### src/rtl/bcd_updown_counter.sv
// Purpose: parametrised multi-digit BCD up/down counter with validated parallel load, wrap/saturate terminal handling.
// Latency: q, ovf and load_err update one clock edge after the inputs; ena and tc are combinational from q and inputs.
// Backpressure: none; the counter takes en/load every cycle, and a rejected load is flagged on load_err.
module bcd_updown_counter #(
  parameter int DIGITS = 4,
  parameter bit WRAP   = 1'b1
) (
  input  logic                  clk,
  input  logic                  reset,
  input  logic                  en,
  input  logic                  up,
  input  logic                  load,
  input  logic [4*DIGITS-1:0]   load_val,
  output logic [4*DIGITS-1:0]   q,
  output logic [DIGITS-2:0]     ena,
  output logic                  tc,
  output logic                  ovf,
  output logic                  load_err
);

  localparam int W = 4 * DIGITS;

  // Registered state and its next-state values
  logic [W-1:0]      q_q, q_d;
  logic              ovf_q, ovf_d;
  logic              load_err_q, load_err_d;

  // Per-digit decode of the current count
  logic [DIGITS-1:0] dig_is9;
  logic [DIGITS-1:0] dig_is0;
  logic              all9;
  logic              all0;

  // Carry/borrow chain before and after the saturate override
  logic [DIGITS-1:0] dig_en_raw;
  logic [DIGITS-1:0] dig_en;
  logic              tc_evt;
  logic              sat_hold;
  logic              load_ok;

  // One BCD digit step: 9 rolls to 0 going up, 0 rolls to 9 going down
  function automatic logic [3:0] bcd_step(input logic [3:0] d, input logic inc);
    logic [3:0] r;
    if (inc) begin
      r = (d == 4'd9) ? 4'd0 : d + 4'd1;
    end else begin
      r = (d == 4'd0) ? 4'd9 : d - 4'd1;
    end
    return r;
  endfunction

  // Decode which digits sit at 9 or 0; terminal count needs all of them
  always_comb begin
    dig_is9 = '0;
    dig_is0 = '0;
    for (int i = 0; i < DIGITS; i++) begin
      dig_is9[i] = (q_q[4*i +: 4] == 4'd9);
      dig_is0[i] = (q_q[4*i +: 4] == 4'd0);
    end
    all9 = &dig_is9;
    all0 = &dig_is0;
  end

  // Ripple enable: a digit steps only when every lower digit is at its rollover value
  always_comb begin
    dig_en_raw    = '0;
    dig_en_raw[0] = en;
    for (int i = 1; i < DIGITS; i++) begin
      dig_en_raw[i] = dig_en_raw[i-1] & (up ? dig_is9[i-1] : dig_is0[i-1]);
    end
  end

  // Terminal count and the saturate override; tc ignores load, the event does not
  always_comb begin
    tc       = en & (up ? all9 : all0);
    tc_evt   = tc & ~load;
    // In saturate mode the advisory enables drop as soon as tc is seen,
    // while the internal step enables only need to freeze on a real event.
    sat_hold = ~WRAP & tc;
    dig_en   = (~WRAP & tc_evt) ? '0 : dig_en_raw;
    ena      = sat_hold ? '0 : dig_en_raw[DIGITS-1:1];
  end

  // A load is accepted only if every nibble is a legal BCD digit
  always_comb begin
    load_ok = 1'b1;
    for (int i = 0; i < DIGITS; i++) begin
      if (load_val[4*i +: 4] > 4'd9) begin
        load_ok = 1'b0;
      end
    end
  end

  // Next-state: load wins over counting; a rejected load leaves q untouched
  always_comb begin
    q_d        = q_q;
    ovf_d      = 1'b0;
    load_err_d = 1'b0;
    if (load) begin
      if (load_ok) begin
        q_d = load_val;
      end else begin
        load_err_d = 1'b1;
      end
    end else begin
      for (int i = 0; i < DIGITS; i++) begin
        if (dig_en[i]) begin
          q_d[4*i +: 4] = bcd_step(q_q[4*i +: 4], up);
        end
      end
      ovf_d = tc_evt;
    end
  end

  // State registers with synchronous reset overriding load and count
  always_ff @(posedge clk) begin
    if (reset) begin
      q_q        <= '0;
      ovf_q      <= 1'b0;
      load_err_q <= 1'b0;
    end else begin
      q_q        <= q_d;
      ovf_q      <= ovf_d;
      load_err_q <= load_err_d;
    end
  end

  assign q        = q_q;
  assign ovf      = ovf_q;
  assign load_err = load_err_q;

endmodule

### config.mk
export PLATFORM = asap7
export DESIGN_NAME = bcd_updown_counter
export DESIGN_NICKNAME = d
export VERILOG_FILES = /design/src/rtl/bcd_updown_counter.sv
export SDC_FILE = /design/constraint.sdc
export NUM_CORES = 1
export LEC_CHECK = 0
export ABC_CLOCK_PERIOD_IN_PS = 181
export BUFFER_PORTS_ARGS = -buffer_cell BUFx3_ASAP7_75t_R
export CAP_MARGIN = 5
export CORE_UTILIZATION = 30
export CORNER = BC
export DETAILED_ROUTE_END_ITERATION = 7
export GPL_TIMING_DRIVEN = 0
export PLACE_DENSITY = 0.51
export SYNTH_ARGS = -nofsm -noshare
export SYNTH_HDL_FRONTEND = slang
export SYNTH_SLANG_ARGS = --single-unit
### constraint.sdc
# times in ps, capacitances in fF
create_clock -name clk -period 181 [get_ports clk]
set_input_delay 9.05 -clock clk [delete_from_list [all_inputs] [get_ports clk]]
set_output_delay 9.05 -clock clk [all_outputs]
set_load 3 [all_outputs]
== Word level (Yosys, flattened, before mapping) ==
Cells that the tools add are included.

* $lt $le $gt $ge: 4
* Equality and inequality tests: 5
* $add $sub $neg: 8
* Reductions and logical operators: 16
* Mux-type cells: 27
* Bitwise gates (word level): 6

{| class="wikitable"
|+ Operators with widths
! operator !! count
|-
| 4-bit 2-to-1 mux || 16
|-
| 16-bit 2-to-1 mux || 2
|-
| 4-bit by 1-bit adder with 4-bit output (second input constant) || 4
|-
| 4-bit == test (second input constant) || 4
|-
| 4-bit > comparator (second input constant) || 4
|-
| 4-bit logical NOT || 4
|-
| 4-bit by 1-bit subtractor with 4-bit output (second input constant) || 4
|-
| 1-bit 2-to-1 mux || 9
|-
| 2-bit AND reduction || 4
|-
| 4-bit AND reduction || 2
|-
| 2-bit nonzero test || 4
|-
| 1-bit AND || 5
|-
| 2-bit OR reduction || 2
|-
| 2-bit by 1-bit inequality test with 1-bit output (second input constant) || 1
|-
| 1-bit NOT || 1
|}

* Logic and storage cells: 72
* Bits in registers: 18
* Output and inout port bits: 22
* Input bits: 21

== Logic depth before layout (Yosys ltp) ==
Gate-level depths: netlist (run 1).

* Depth in word-level cells: 7
* Depth in mapped cells: 8
* Depth with buffers taken out: 7

== Worst setup path after synthesis (run 1) ==
OpenSTA, ideal clock, no wires.

* Kind: register to register
* From: register q_q[14] (netlist: q[14])
* To: register ovf_q (netlist: ovf)
* Required time: 165.6 ps
* Cell stages (with the launch flop): 7
* Buffers on the path: 1
* Data arrival time: 187.3 ps
* Path slack: -21.6 ps
* Clock period less this slack: 202.6 ps
* Library setup time: 15.4 ps
* Path through: DFFHQNx1 > BUFx2 > AND4x1 > AND5x1 > AO33x2 > AND5x1 > AND4x2

* Longest elaborated chain between the ends: 5
* Elaborated cells between the ends (all ways): 7
* Classes of those cells: 1 x eq/ne; 1 x mux; 2 x bitwise; 3 x reduce/logical

{| class="wikitable"
|+ RTL lines
! item !! RTL line !! source
|-
| start, declared || 24 || <nowiki>logic [W-1:0] q_q, q_d;</nowiki>
|-
| start signal, assigned || 122 || <nowiki>q_q <= q_d;</nowiki>
|-
| 4-bit == test / 4-bit logical NOT (equally long branches) || 57, 58 ||
|-
| 4-bit AND reduction, on equally long branches || 60, 61 ||
|-
| 1-bit 2-to-1 mux * || 75 || <nowiki>tc = en & (up ? all9 : all0);</nowiki>
|-
| 1-bit AND * || 75 ||
|-
| 1-bit AND * || 76 || <nowiki>tc_evt = tc & ~load;</nowiki>
|-
| end signal, assigned || 123 || <nowiki>ovf_q <= ovf_d;</nowiki>
|-
| end, declared || 25 || <nowiki>logic ovf_q, ovf_d;</nowiki>
|}

Every way passes the cells marked *; elsewhere a longest branch is shown, timed or not.
A chain may end at the register's enable or synchronous reset.

== Worst setup path in the final report (run 1) ==
* From: register q_q[15] (netlist: q[15])
* To: output tc

* Longest elaborated chain between the ends: 4
* Elaborated cells between the ends (all ways): 6
* Classes of those cells: 1 x eq/ne; 1 x mux; 1 x bitwise; 3 x reduce/logical

{| class="wikitable"
|+ RTL lines
! item !! RTL line !! source
|-
| 4-bit == test / 4-bit logical NOT (equally long branches) || 57, 58 ||
|-
| 4-bit AND reduction, on equally long branches || 60, 61 ||
|-
| 1-bit 2-to-1 mux * || 75 ||
|-
| 1-bit AND * || 75 ||
|-
| end, declared || 16 || <nowiki>output logic tc,</nowiki>
|}

Marks and branches as above.

==> run summary, run 1 <==
The flow ran to the end, but the final reports show violations. The final reports fail on setup timing. Global routing consumed, over all layers together, 7.24% of the routing resources. The class of the worst hold path was input port to flop. The total vias in the final route was 2613; the delay of the slowest cell on the worst path was 50 ps. After detailed routing, the average wire length per cell comes to 2.08 um. The capture instance of the worst register-to-register path is q[5]. Headroom to the max-slew limit came out at 80.8%. The routed wire length was 792 um; the area of placed instances was 33.1 um^2. Combinational cells account for 52.6% of the total power.

The number of antenna diodes in the final layout is 0. For the maximum clock skew at final layout, the log shows 2.61 ps. The first routing iteration left 81 violations.

In the routed design, unresolved DRC markers number 0. The logs give 0.544 for the last weighted congestion value of the routability-driven placer and 17 for the number of endpoints failing setup at the final stage. The net count of the finished layout is 335. The tools report the number of global-route vias before repair as 2362. The logs give 26.7 um^2 for the cell area after technology mapping and 19.7% for the register area share after synthesis. The highest fanout seen on the critical path was 4; the flop-to-flop setup slack was -21 ps. The clock tree buffer depth came out at 2. The slowest cell on the critical path was DFFHQNx2.

The switching power share of the total is 36.5%. The worst setup margin came out at -43.5 ps. For this block, wires on M2 add up to 335 um. The run gives 560 um as the placed wire-length estimate. The initial standard-cell utilization of the core is 30.9%, and the number of buffer and inverter instances along the worst setup path is 1.

Critical path class: flop to output pin. The internal power component came out at 325 uW. In the detailed route, the total length drawn on M4 is 66 um.

The floorplan step defined a core boundary enclosing 86.3 um^2. The flip-flop and latch count after synthesis was 18; the x dimension of the die was 11.4 um. The power density over the cells was 14100 mW/mm^2; the first-pass GRT wire length was 1230 um. Hold violation count in the final report: 0. The signal on the critical path passes through AND4x1, AND5x1, AO33x2, AND5x2, AND2x4, BUFx6f. The uppermost metal layer occupied by signal nets was M5. Clock tree synthesis found a total of 18 sinks.

Most frequently used cell type in the post-synthesis netlist: OA21x2. Sequential cells account for 32.7% of the total power. The number of non-filler instances in the completed layout was 380; the cell count after synthesis was 240.

Summed over all layers, the global routing overflow is 0. The commonest register cell after synthesis is DFFHQNx1. Of all flip-flops after synthesis, the portion carrying an async set or reset was 0%. The power dissipated by switching net loads is 187 uW. The floorplan die height works out to 11.4 um. The number of H-tree levels came out at 1. The cell taking the most area after synthesis was DFFHQNx1. For the pin with the worst max-slew slack, the measured transition is 61.6 ps. The final critical-path required period was 224 ps; the clock transition at the registers of the reported paths was 25 ps. The count of synthesis-stage warnings from yosys is 1.

For hold timing, the worst endpoint is q[15]. By area the synthesized netlist is led by DFFHQNx1 20%, OA21x2 10%, AO21x1 6.9%, OA211x2 5.3%, BUFx2 4.6%. For this run, the top clock speed supported by timing is 4460 MHz.

The count of nets left with antenna violations once routing finished came out at 0. The number of nets produced by synthesis was 261; the critical path arrival was 215 ps. The reported max-cap violation count is 0. The netlist uses 34 different library cells. Worst flop-to-flop path startpoint: q[4].

The later pin in the worst-skew pair is clocked with a latency of 35 ps. Dividing the final minimum period by the clock period gives 124%. The number of cell instances on the worst register-to-register path is 10. The logs give 131 um^2 for the die area and 36.2 um^2 for the post-layout instance area. The number of buffer cells added on primary ports works out to 41. Clock tree synthesis selected as its root buffer the cell BUFx2.

The total iterations of the first detailed-routing run was 4. The post-synthesis to final-layout area growth is 35.8%. In this run the static leakage power is 26.1 nW. The worst hold path begins at load_val[15]. The logs give 0 for the number of max-slew violations in the final report and 172 ps for the data required time of the critical path. Entering global routing, the biggest net connects 11 pins. Setup repair after global routing could not meet its margin everywhere.

The length of routed M3 wiring was 376 um; the number of fill cells in the layout was 487. TritonCTS built the clock tree. The number of clock buffers added by TritonCTS is 3. The via count normalized by instance count is 6.88.

STA classifies the critical path endpoint as an output pin. The worst setup path is launched from a flop. The number of cells on the worst hold path was 4.

The logs give 3.89 mV for the highest ir drop seen on vdd and 14.7% for the power share of the clock group. The number of top-level pins came out at 43. In this run, placement finished with an instance count of 349.

The post-synthesis average cell area was 0.111 um^2. Family with the most delay on the worst path: simple AND/OR/NAND/NOR gates. The row count came out at 34.

Of the post-synthesis cell area, the dominant cell type holds 19.7%. The commonest cells after synthesis are 26 x OA21x2, 21 x AO21x1, 18 x DFFHQNx1, 18 x INVx1, 17 x BUFx2. Fraction of final layout cells sized beyond drive strength 1: 55.1%.
==> layout by cell type (no fill, tap or decap) <==
cell type  instances
OR4x1              8
XOR2x2             3
AND3x4             1
INVx5              2
OR3x1              9
AO32x1             4
DFFHQNx2           1
AND5x2             1
AO21x1            21
AND5x1             1
BUFx6f            12
OAI21x1            9
AOI211x1           5
NAND2x1           11
INVx3              3
AOI21x1            8
AND4x2             2
OA222x2            2
OA211x2           12
BUFx3             56
AND4x1            10
AND3x1            11
NOR3x1             1
AO22x2             1
BUFx2             26
INVx4              2
AND2x2             3
INVx1             12
AO33x2             1
XNOR2x2            2
AND2x4             1
OA21x2            26
DFFHQNx1          17
AO221x1            2
OR2x2              6
NOR2x1            11
BUFx12f            1
INVx2              7
OA31x2             1
==> area by class of cell <==
type                            count  area [um^2]  share of cell area [%]
Buffer                             21         1.97                    5.44
Clock buffer                        3        0.219                   0.604
Inverter                           26         1.53                    4.23
Multi-Input combinational cell    173         18.6                    51.4
Sequential cell                    18         5.26                    14.5
Tap cell                           68         1.98                    5.48
Timing Repair Buffer               71         6.62                    18.3
==> through the flow <==
step           total power, mW  setup TNS [ps]  utilization (%)  setup WS (ps)  hold WS, ps
3_5_place_dp             0.411           -68.5             38.3          -14.2         25.2
4_1_cts                  0.505            -155             41.2          -46.4        0.386
5_1_grt                  0.527            -264             42.0          -47.9         2.62
6_report                 0.512            -186             42.0          -43.5         2.63
2_1_floorplan            0.359           -12.7                -          -7.94         10.8
3_3_place_gp             0.412           -71.6             38.3          -15.3         25.4
==> logic make-up after synthesis <==
logic type | after synthesis | synth area share [%]
compound gates | 92 | 38.8
xor+xnor | 5 | 3.01
buf+inv | 49 | 11.8
flops | 18 | 19.7
simple gates | 76 | 26.6
==> timing repair <==
| action | 4_1_cts | 5_1_grt |
|---|---|---|
| cloned | 1 | 0 |
| setup endpoints to repair | 10 | 19 |
| setup buffers | 12 | 7 |
| pin swaps | 15 | 12 |
| resized for setup | 15 | 8 |
| hold buffers | 11 | 1 |
| endpoints found under the hold margin | 10 | 1 |
==> state kept, by name (all words and copies together), names as in the netlist <==
| signal | count |
|---|---|
| q | 16 |
| load_err | 1 |
| ovf | 1 |
==> worst min-delay path: stages <==
cell,delay [ps]
BUFx3,11
OAI21x1,8
AOI211x1,6
OR2x2,15
==> power groups by stage <==
| stage | registers [mW] | clock network, mW | logic, mW |
|---|---|---|---|
| floorplan | 0.173 | 0 | 0.186 |
| global placement | 0.173 | 0 | 0.239 |
| detailed placement | 0.173 | 0 | 0.238 |
| CTS | 0.167 | 0.0763 | 0.261 |
| global route | 0.168 | 0.0801 | 0.279 |
| finish | 0.167 | 0.0752 | 0.269 |
==> metal layers <==
metal / vias to the layer above / GRT usage (%)
M7: - / 0
M6: 0 / 0
M5: 0 / 0.933
M4: 24 / 2.07
M3: 162 / 14.6
M2: 1412 / 17.4
M1: 1015 / -
==> how the worst max path moves through the flow <==
stage	start	endpoint	depth (start not counted)
after floorplan	q[14]	ovf	6
after global placement	q[14]	ovf	6
after detailed placement	q[14]	ovf	6
after CTS	q[15]	tc	6
after global routing	q[15]	tc	6
final	q[15]	tc	6
(Power assumes the default switching activity.)
==> run 2, diff against run 1 <==
--- a/config.mk
+++ b/config.mk
@@ -11,8 +11,8 @@
 export CORE_UTILIZATION = 30
 export CORNER = BC
 export DETAILED_ROUTE_END_ITERATION = 7
-export GPL_TIMING_DRIVEN = 0
 export PLACE_DENSITY = 0.51
+export SKIP_LAST_GASP = 1
 export SYNTH_ARGS = -nofsm -noshare
 export SYNTH_HDL_FRONTEND = slang
 export SYNTH_SLANG_ARGS = --single-unit
==> run 2 against run 1 <==
Compared with the run above: largest cell class unchanged; largest power group unchanged; count of clock-buffer cells in the layout stayed put; sequential power is 4% higher; die area stayed put; clock skew is 0.23 ps higher; routed wire length is 7.3% lower; the run still ends with setup timing unresolved; sequential cell count stayed put; clock power is 0.8% lower; first-iteration DRC count is 19% lower; design area is 4.5% higher; power is 1.7% higher.
==> run summary, run 2 (synthesized netlist as in run 1, its figures left out) <==
The overall power consumption was 521 uW (was 512 uW); the final global-route overflow total was 0 (unchanged). The tools report the share of power burned in registers as 33.4% (was 32.7%). The logs give 2641 (was 2613) for the total vias in the final route and 2360 (was 2362) for the number of global-route vias before repair. The power dissipated by switching net loads was 186 uW (was 187 uW). The detailed-route DRC error count was 0 (unchanged); the largest net degree at the start of global routing was 20 (was 11). The run gives 69.0% (was 80.8%) as the relative max-transition margin.

The commonest non-fill, non-tap cell in the layout is BUFx3 (unchanged). The tools report the routed wire length as 734 um (was 792 um). Number of max-slew violations in the final report: 0 (unchanged). The run gives 3 (unchanged) as the CTS buffer count. The switching power share of the total was 35.7% (was 36.5%); the number of buffer cells added on primary ports was 42 (was 41). The critical path startpoint is q[15] (unchanged). The run gives 2 (unchanged) as the clock tree buffer depth.

The number of H-tree levels was 1 (unchanged); the post-layout instance area was 37.8 um^2 (was 36.2 um^2). The x dimension of the die is 11.4 um (unchanged), and the setup total negative slack is -132 ps (was -186 ps). Worst flop-to-flop path startpoint: q[4] (unchanged).

Critical path class: flop to output pin (unchanged). Fraction of final layout cells sized beyond drive strength 1: 59.5% (was 55.1%). The tools report the hold-critical path endpoint as q[4] (was q[15]). Die area: 131 um^2 (unchanged).

Violated checks: setup timing (unchanged). The flow ran to the end, but the final reports show violations. The tools report the type of destination of the critical path as an output pin (unchanged).

For the combinational power share, the log shows 52.2% (was 52.6%). The power share of the clock group came out at 14.3% (was 14.7%). The tools report the achievable clock frequency as 4530 MHz (was 4460 MHz).

The logs give 6.70% (was 7.24%) for the total routing resource utilization after global routing and 561 um (was 560 um) for the placed wire-length estimate. The detail-routed net length per standard cell was 1.84 um (was 2.08 um); the post-route core utilization was 43.9% (was 42.0%). The last weighted congestion value of the routability-driven placer was 0.570 (was 0.544); the row count was 34 (unchanged).

Leading cell types in the layout, fill and taps excluded: 91 x BUFx3, 26 x OA21x2, 21 x AO21x1 (was 56 x BUFx3, 26 x BUFx2, 26 x OA21x2). Critical path arrival: 212 ps (was 215 ps). The remaining antenna violation count is 0 (unchanged). The tools report the startpoint class of the critical path as a flop (unchanged). The number of endpoints failing setup at the final stage came out at 10 (was 17). The via count normalized by instance count was 6.62 (was 6.88); the data required time of the critical path was 172 ps (about the same). The highest fanout seen on the critical path came out at 3 (was 4).

The capture instance of the worst register-to-register path was q[14] (was q[5]). The initial standard-cell utilization of the core was 30.9% (unchanged). The number of flip-flops in the largest register was 16 (unchanged). The hold path startpoint was load (was load_val[15]).

The highest ir drop seen on vdd was 2.85 mV (was 3.89 mV); the reported max-cap violation count was 0 (unchanged). The post-route worst hold slack came out at 1.04 ps (was 2.63 ps). The root buffer cell was BUFx2 (unchanged). The total iterations of the first detailed-routing run came out at 4 (unchanged). The share of the clock period used by the worst path after layout came out at 122% (was 124%). The final critical-path required period works out to 221 ps (was 224 ps). The number of cell instances on the worst register-to-register path was 7 (was 10). TritonCTS built the clock tree. Flop-to-flop setup slack: -13 ps (was -21 ps).

The number of diodes added for antenna fixing was 0 (unchanged); the number of cells on the worst hold path was 3 (was 4). The CTS sink count was 18 (unchanged). The area of the core was 86.3 um^2 (unchanged).

The internal power component is 335 uW (was 325 uW), and the initial DRC count is 66 (was 81). The worst setup margin was -39.9 ps (was -43.5 ps); the first-pass GRT wire length was 1160 um (was 1230 um). The floorplan die height came out at 11.4 um (unchanged). The post-synthesis to final-layout area growth works out to 42.0% (was 35.8%). The logs give 35 ps (about the same) for the clock insertion delay at the later pin of the skew report and 27.9 nW (was 26.1 nW) for the reported leakage power. The number of nets in the layout came out at 354 (was 335). Class of the worst hold path: input port to flop (unchanged). The clock transition at the registers of the reported paths was 26 ps (was 25 ps); the maximum clock skew at final layout was 2.84 ps (was 2.61 ps).

Power density over the cells: 13800 mW/mm^2 (was 14100 mW/mm^2). Slew at the pin closest to its max-slew limit: 99.1 ps (was 61.6 ps). The area of placed instances was 35.3 um^2 (was 33.1 um^2). Setup repair after global routing could not meet its margin everywhere. The hold violation count in the final report is 0 (unchanged), and the number of top-level pins is 43 (unchanged).
[run 2: cell count changes in the layout (fill, tap and decap cells not counted), moves of 2 or more]
cell | previous run | this run
BUFx3 | 56 | 91
INVx5 | 2 | 0
INVx4 | 2 | 4
DFFHQNx1 | 17 | 12
BUFx2 | 26 | 13
BUFx6f | 12 | 9
DFFHQNx2 | 1 | 6
[run 2: worst max-delay path, stage by stage (launching register included)]
cell,delay [ps]
DFFHQNx1,48
AND4x1,27
AND5x1,27
AO33x2,23
AND5x2,24
AND2x4,15
BUFx6f,12
[run 2: per-layer routing]
metal  wire length, um  track usage (%)  share of wire (%)  up-vias
M1                   -                -                  -     1053
M2                 313             16.5                 43     1426
M3                 347             13.1                 47      142
M4                  59             1.89                8.0       20
M5                  13            0.995                1.8        0
M6                   0                0                  0        0
M7                   0                0                  0        -
[run 2: through the flow]
step,cells,worst slack (ps)
CTS,393,-40.2
detailed placement,375,-12.9
global placement,375,-11.6
global route,399,-45.0
floorplan,240,-7.94
finish,399,-39.9
[run 2: worst max path at each step]
stage / endpoint / slack (ps) / cells after the start
3_5_place_dp: ovf / -13 / 5
5_1_grt: tc / -45 / 6
3_3_place_gp: ovf / -12 / 5
2_1_floorplan: ovf / -8 / 6
4_1_cts: tc / -40 / 6
6_report: tc / -40 / 6
[run 2: repair_timing]
action | CTS | global route
resized for setup | 11 | 12
hold endpoints to repair | 7 | 3
setup buffers | 8 | 4
setup endpoints to repair | 6 | 18
hold buffers | 7 | 3
pin swaps | 6 | 18
[run 2: final cells by class]
type                            instances  area (um^2)
Multi-Input combinational cell        173         18.7
Inverter                               26         1.49
Timing Repair Buffer                  111         10.1
Tap cell                               68         1.98
Fill cell                             510         48.4
Sequential cell                        18         5.34
Clock buffer                            3        0.219
[run 2: power by group through the flow]
| stage | Sequential, mW | Combinational [mW] | Clock, mW |
|---|---|---|---|
| 2_1_floorplan | 0.173 | 0.186 | 0 |
| 3_3_place_gp | 0.180 | 0.250 | 0 |
| 3_5_place_dp | 0.179 | 0.249 | 0 |
| 4_1_cts | 0.174 | 0.263 | 0.0740 |
| 5_1_grt | 0.175 | 0.282 | 0.0788 |
| 6_report | 0.174 | 0.272 | 0.0746 |
==> run 3, diff against run 2 <==
--- a/config.mk
+++ b/config.mk
@@ -12,6 +12,7 @@
 export CORNER = BC
 export DETAILED_ROUTE_END_ITERATION = 7
 export PLACE_DENSITY = 0.51
+export RECOVER_POWER = 100
 export SKIP_LAST_GASP = 1
 export SYNTH_ARGS = -nofsm -noshare
 export SYNTH_HDL_FRONTEND = slang
==> run 3 against run 2 <==
Compared with the run above: the flow still finishes with violations (setup timing); maximum frequency hardly changed; via count rose by 0.57%; critical path depth unchanged; routed wire length decreased by 0.27%; clock skew grew 0.16 ps; power down 0.30%; critical endpoint unchanged; largest power group unchanged; highest routed layer unchanged.
==> run summary, run 3 (synthesized netlist as in run 1, its figures left out) <==
The flow ran to the end, but the final reports show violations. Violated checks: setup timing (unchanged). The share of the clock period used by the worst path after layout came out at 122% (about the same). Cell chain of the critical path: AND4x1, AND5x1, AO33x2, AND5x2, AND2x4, BUFx6f (unchanged).

The slowest cell on the critical path is DFFHQNx1 (unchanged). The number of cells on the worst hold path came out at 3 (unchanged). The tools report the routed wire length as 732 um (was 734 um). Worst flop-to-flop path startpoint: q[4] (unchanged). The number of global-route vias before repair came out at 2360 (unchanged). The run gives 20 (unchanged) as the largest net degree at the start of global routing. For the CTS buffer count, the log shows 3 (unchanged). The highest fanout seen on the critical path was 3 (unchanged); the x dimension of the die was 11.4 um (unchanged). The tools report the row count as 34 (unchanged).

Critical path arrival: 212 ps (about the same). The total vias in the final route came out at 2656 (was 2641). For the CTS sink count, the log shows 18 (unchanged). The critical path class was flop to output pin (unchanged). The number of top-level pins was 43 (unchanged). The hold violation count in the final report was 0 (unchanged). Leading cell types in the layout, fill and taps excluded: 85 x BUFx3, 26 x OA21x2, 21 x AO21x1 (was 91 x BUFx3, 26 x OA21x2, 21 x AO21x1). The flop-to-flop setup slack came out at -13 ps (about the same). The reported max-cap violation count was 0 (unchanged). The type of destination of the critical path is an output pin (unchanged). The reported leakage power is 27.7 nW (was 27.9 nW). Root buffer cell: BUFx2 (unchanged).

The clock transition at the registers of the reported paths is 26 ps (about the same), and the number of buffer cells added on primary ports is 42 (unchanged). The run gives 4530 MHz (about the same) as the achievable clock frequency. The data required time of the critical path was 172 ps (about the same); the slew at the pin closest to its max-slew limit was 99.3 ps (was 99.1 ps). The detail-routed net length per standard cell came out at 1.83 um (was 1.84 um). The class of the worst hold path was input port to flop (unchanged). The detailed-route DRC error count was 0 (unchanged). The delay of the slowest cell on the worst path is 48 ps (about the same), and the relative max-transition margin is 69.0% (about the same). The number of diodes added for antenna fixing was 0 (unchanged); the number of flip-flops in the largest register was 16 (unchanged).

Hold-critical path endpoint: q[4] (unchanged). TritonCTS built the clock tree. The hold path startpoint was load (unchanged).

The tools report the capture instance of the worst register-to-register path as q[14] (unchanged). The post-synthesis to final-layout area growth was 41.6% (was 42.0%). For the total iterations of the first detailed-routing run, the log shows 4 (unchanged). The highest ir drop seen on vdd came out at 2.79 mV (was 2.85 mV).

Total routing resource utilization after global routing: 6.70% (unchanged). The fraction of final layout cells sized beyond drive strength 1 was 59.2% (was 59.5%); the placed wire-length estimate was 561 um (unchanged). The via count normalized by instance count works out to 6.66 (was 6.62). Commonest non-fill, non-tap cell in the layout: BUFx3 (unchanged).

The worst setup margin was -39.9 ps (about the same); the number of H-tree levels was 1 (unchanged). The number of endpoints failing setup at the final stage was 11 (was 10). The number of buffer and inverter instances along the worst setup path works out to 1 (unchanged).

The logs give 86.3 um^2 (unchanged) for the area of the core and 3.00 ps (was 2.84 ps) for the maximum clock skew at final layout. The final critical-path required period works out to 221 ps (about the same). Setup repair after global routing could not meet its margin everywhere. The run gives 67 (was 66) as the initial DRC count. Clock insertion delay at the later pin of the skew report: 35 ps (about the same). For the first-pass GRT wire length, the log shows 1160 um (unchanged).

The last weighted congestion value of the routability-driven placer came out at 0.570 (unchanged). The die area was 131 um^2 (unchanged); the number of nets in the layout was 354 (unchanged). Startpoint class of the critical path: a flop (unchanged). The floorplan die height works out to 11.4 um (unchanged).

The family with the most delay on the worst path is simple AND/OR/NAND/NOR gates (unchanged). Number of cell instances on the worst register-to-register path: 7 (unchanged). The number of max-slew violations in the final report is 0 (unchanged). The clock tree buffer depth was 2 (unchanged). The power density over the cells is 13800 mW/mm^2 (about the same), and the remaining antenna violation count is 0 (unchanged).

Initial standard-cell utilization of the core: 30.9% (unchanged). For the final global-route overflow total, the log shows 0 (unchanged). The post-route worst hold slack is 1.28 ps (was 1.04 ps).

The setup total negative slack came out at -135 ps (was -132 ps).
-- run 3: cell types whose count changed in the layout (fill, tap and decap cells not counted) --
cell / change
BUFx2: +6
BUFx3: -6
DFFHQNx1: +1
DFFHQNx2: -1
-- run 3: how the worst max path moves through the flow --
stage / from / to / slack [ps] / depth (start not counted)
after floorplan: q[14] / ovf / -8 / 6
after global placement: q[14] / ovf / -12 / 5
after detailed placement: q[14] / ovf / -13 / 5
after CTS: q[15] / tc / -40 / 6
after global routing: q[15] / tc / -45 / 6
final: q[15] / tc / -40 / 6
-- run 3: final cells by class --
cell class	instances	area (um^2)
well taps	68	1.98
fillers	510	48.5
clock buffers	3	0.219
inverters	26	1.49
flip-flops and latches	18	5.32
multi-input cells	173	18.7
repair buffers	111	10.0
-- run 3: worst reg2reg max path, stage by stage (launching register included) --
cell      delay (ps)
DFFHQNx2          52
BUFx6f            18
OR3x1             27
AO22x2            24
BUFx3             13
OA31x2            24
AOI211x1          14
OA21x2            18
-- run 3: report_power, final --
part / switching (mW) / internal, mW / total, mW / leakage, nW
sequential: 0.0110 / 0.163 / 0.174 / 3.16
combinational: 0.123 / 0.148 / 0.271 / 24.4
clock: 0.0515 / 0.0228 / 0.0742 / 0.130
total: 0.186 / 0.334 / 0.519 / 27.7
-- run 3: layer usage --
layer / up-vias / GRT usage (%) / wire (um)
M7: - / 0 / 0
M4: 20 / 1.89 / 62
M2: 1430 / 16.5 / 310
M1: 1053 / - / -
M5: 0 / 0.995 / 13
M6: 0 / 0 / 0
M3: 153 / 13.1 / 346
-- run 3: metrics by stage --
stage               power [mW]  utilization (%)  cells  area (um^2)  worst slack, ps
floorplan                0.359                -    240         27.5            -7.94
global placement         0.429             40.9    375         35.3            -11.6
detailed placement       0.429             40.9    375         35.3            -12.9
CTS                      0.511             42.8    393         37.0            -40.2
global route             0.534             43.7    399         37.7            -45.0
finish                   0.519             43.7    399         37.7            -39.9
-- run 3: what timing repair did --
action,CTS,global route
endpoints found under the setup margin,6,18
endpoints found under the hold margin,7,3
setup buffers,8,4
resized for setup,11,12
hold buffers,7,3
gates cloned,0,0
pin swaps,6,18
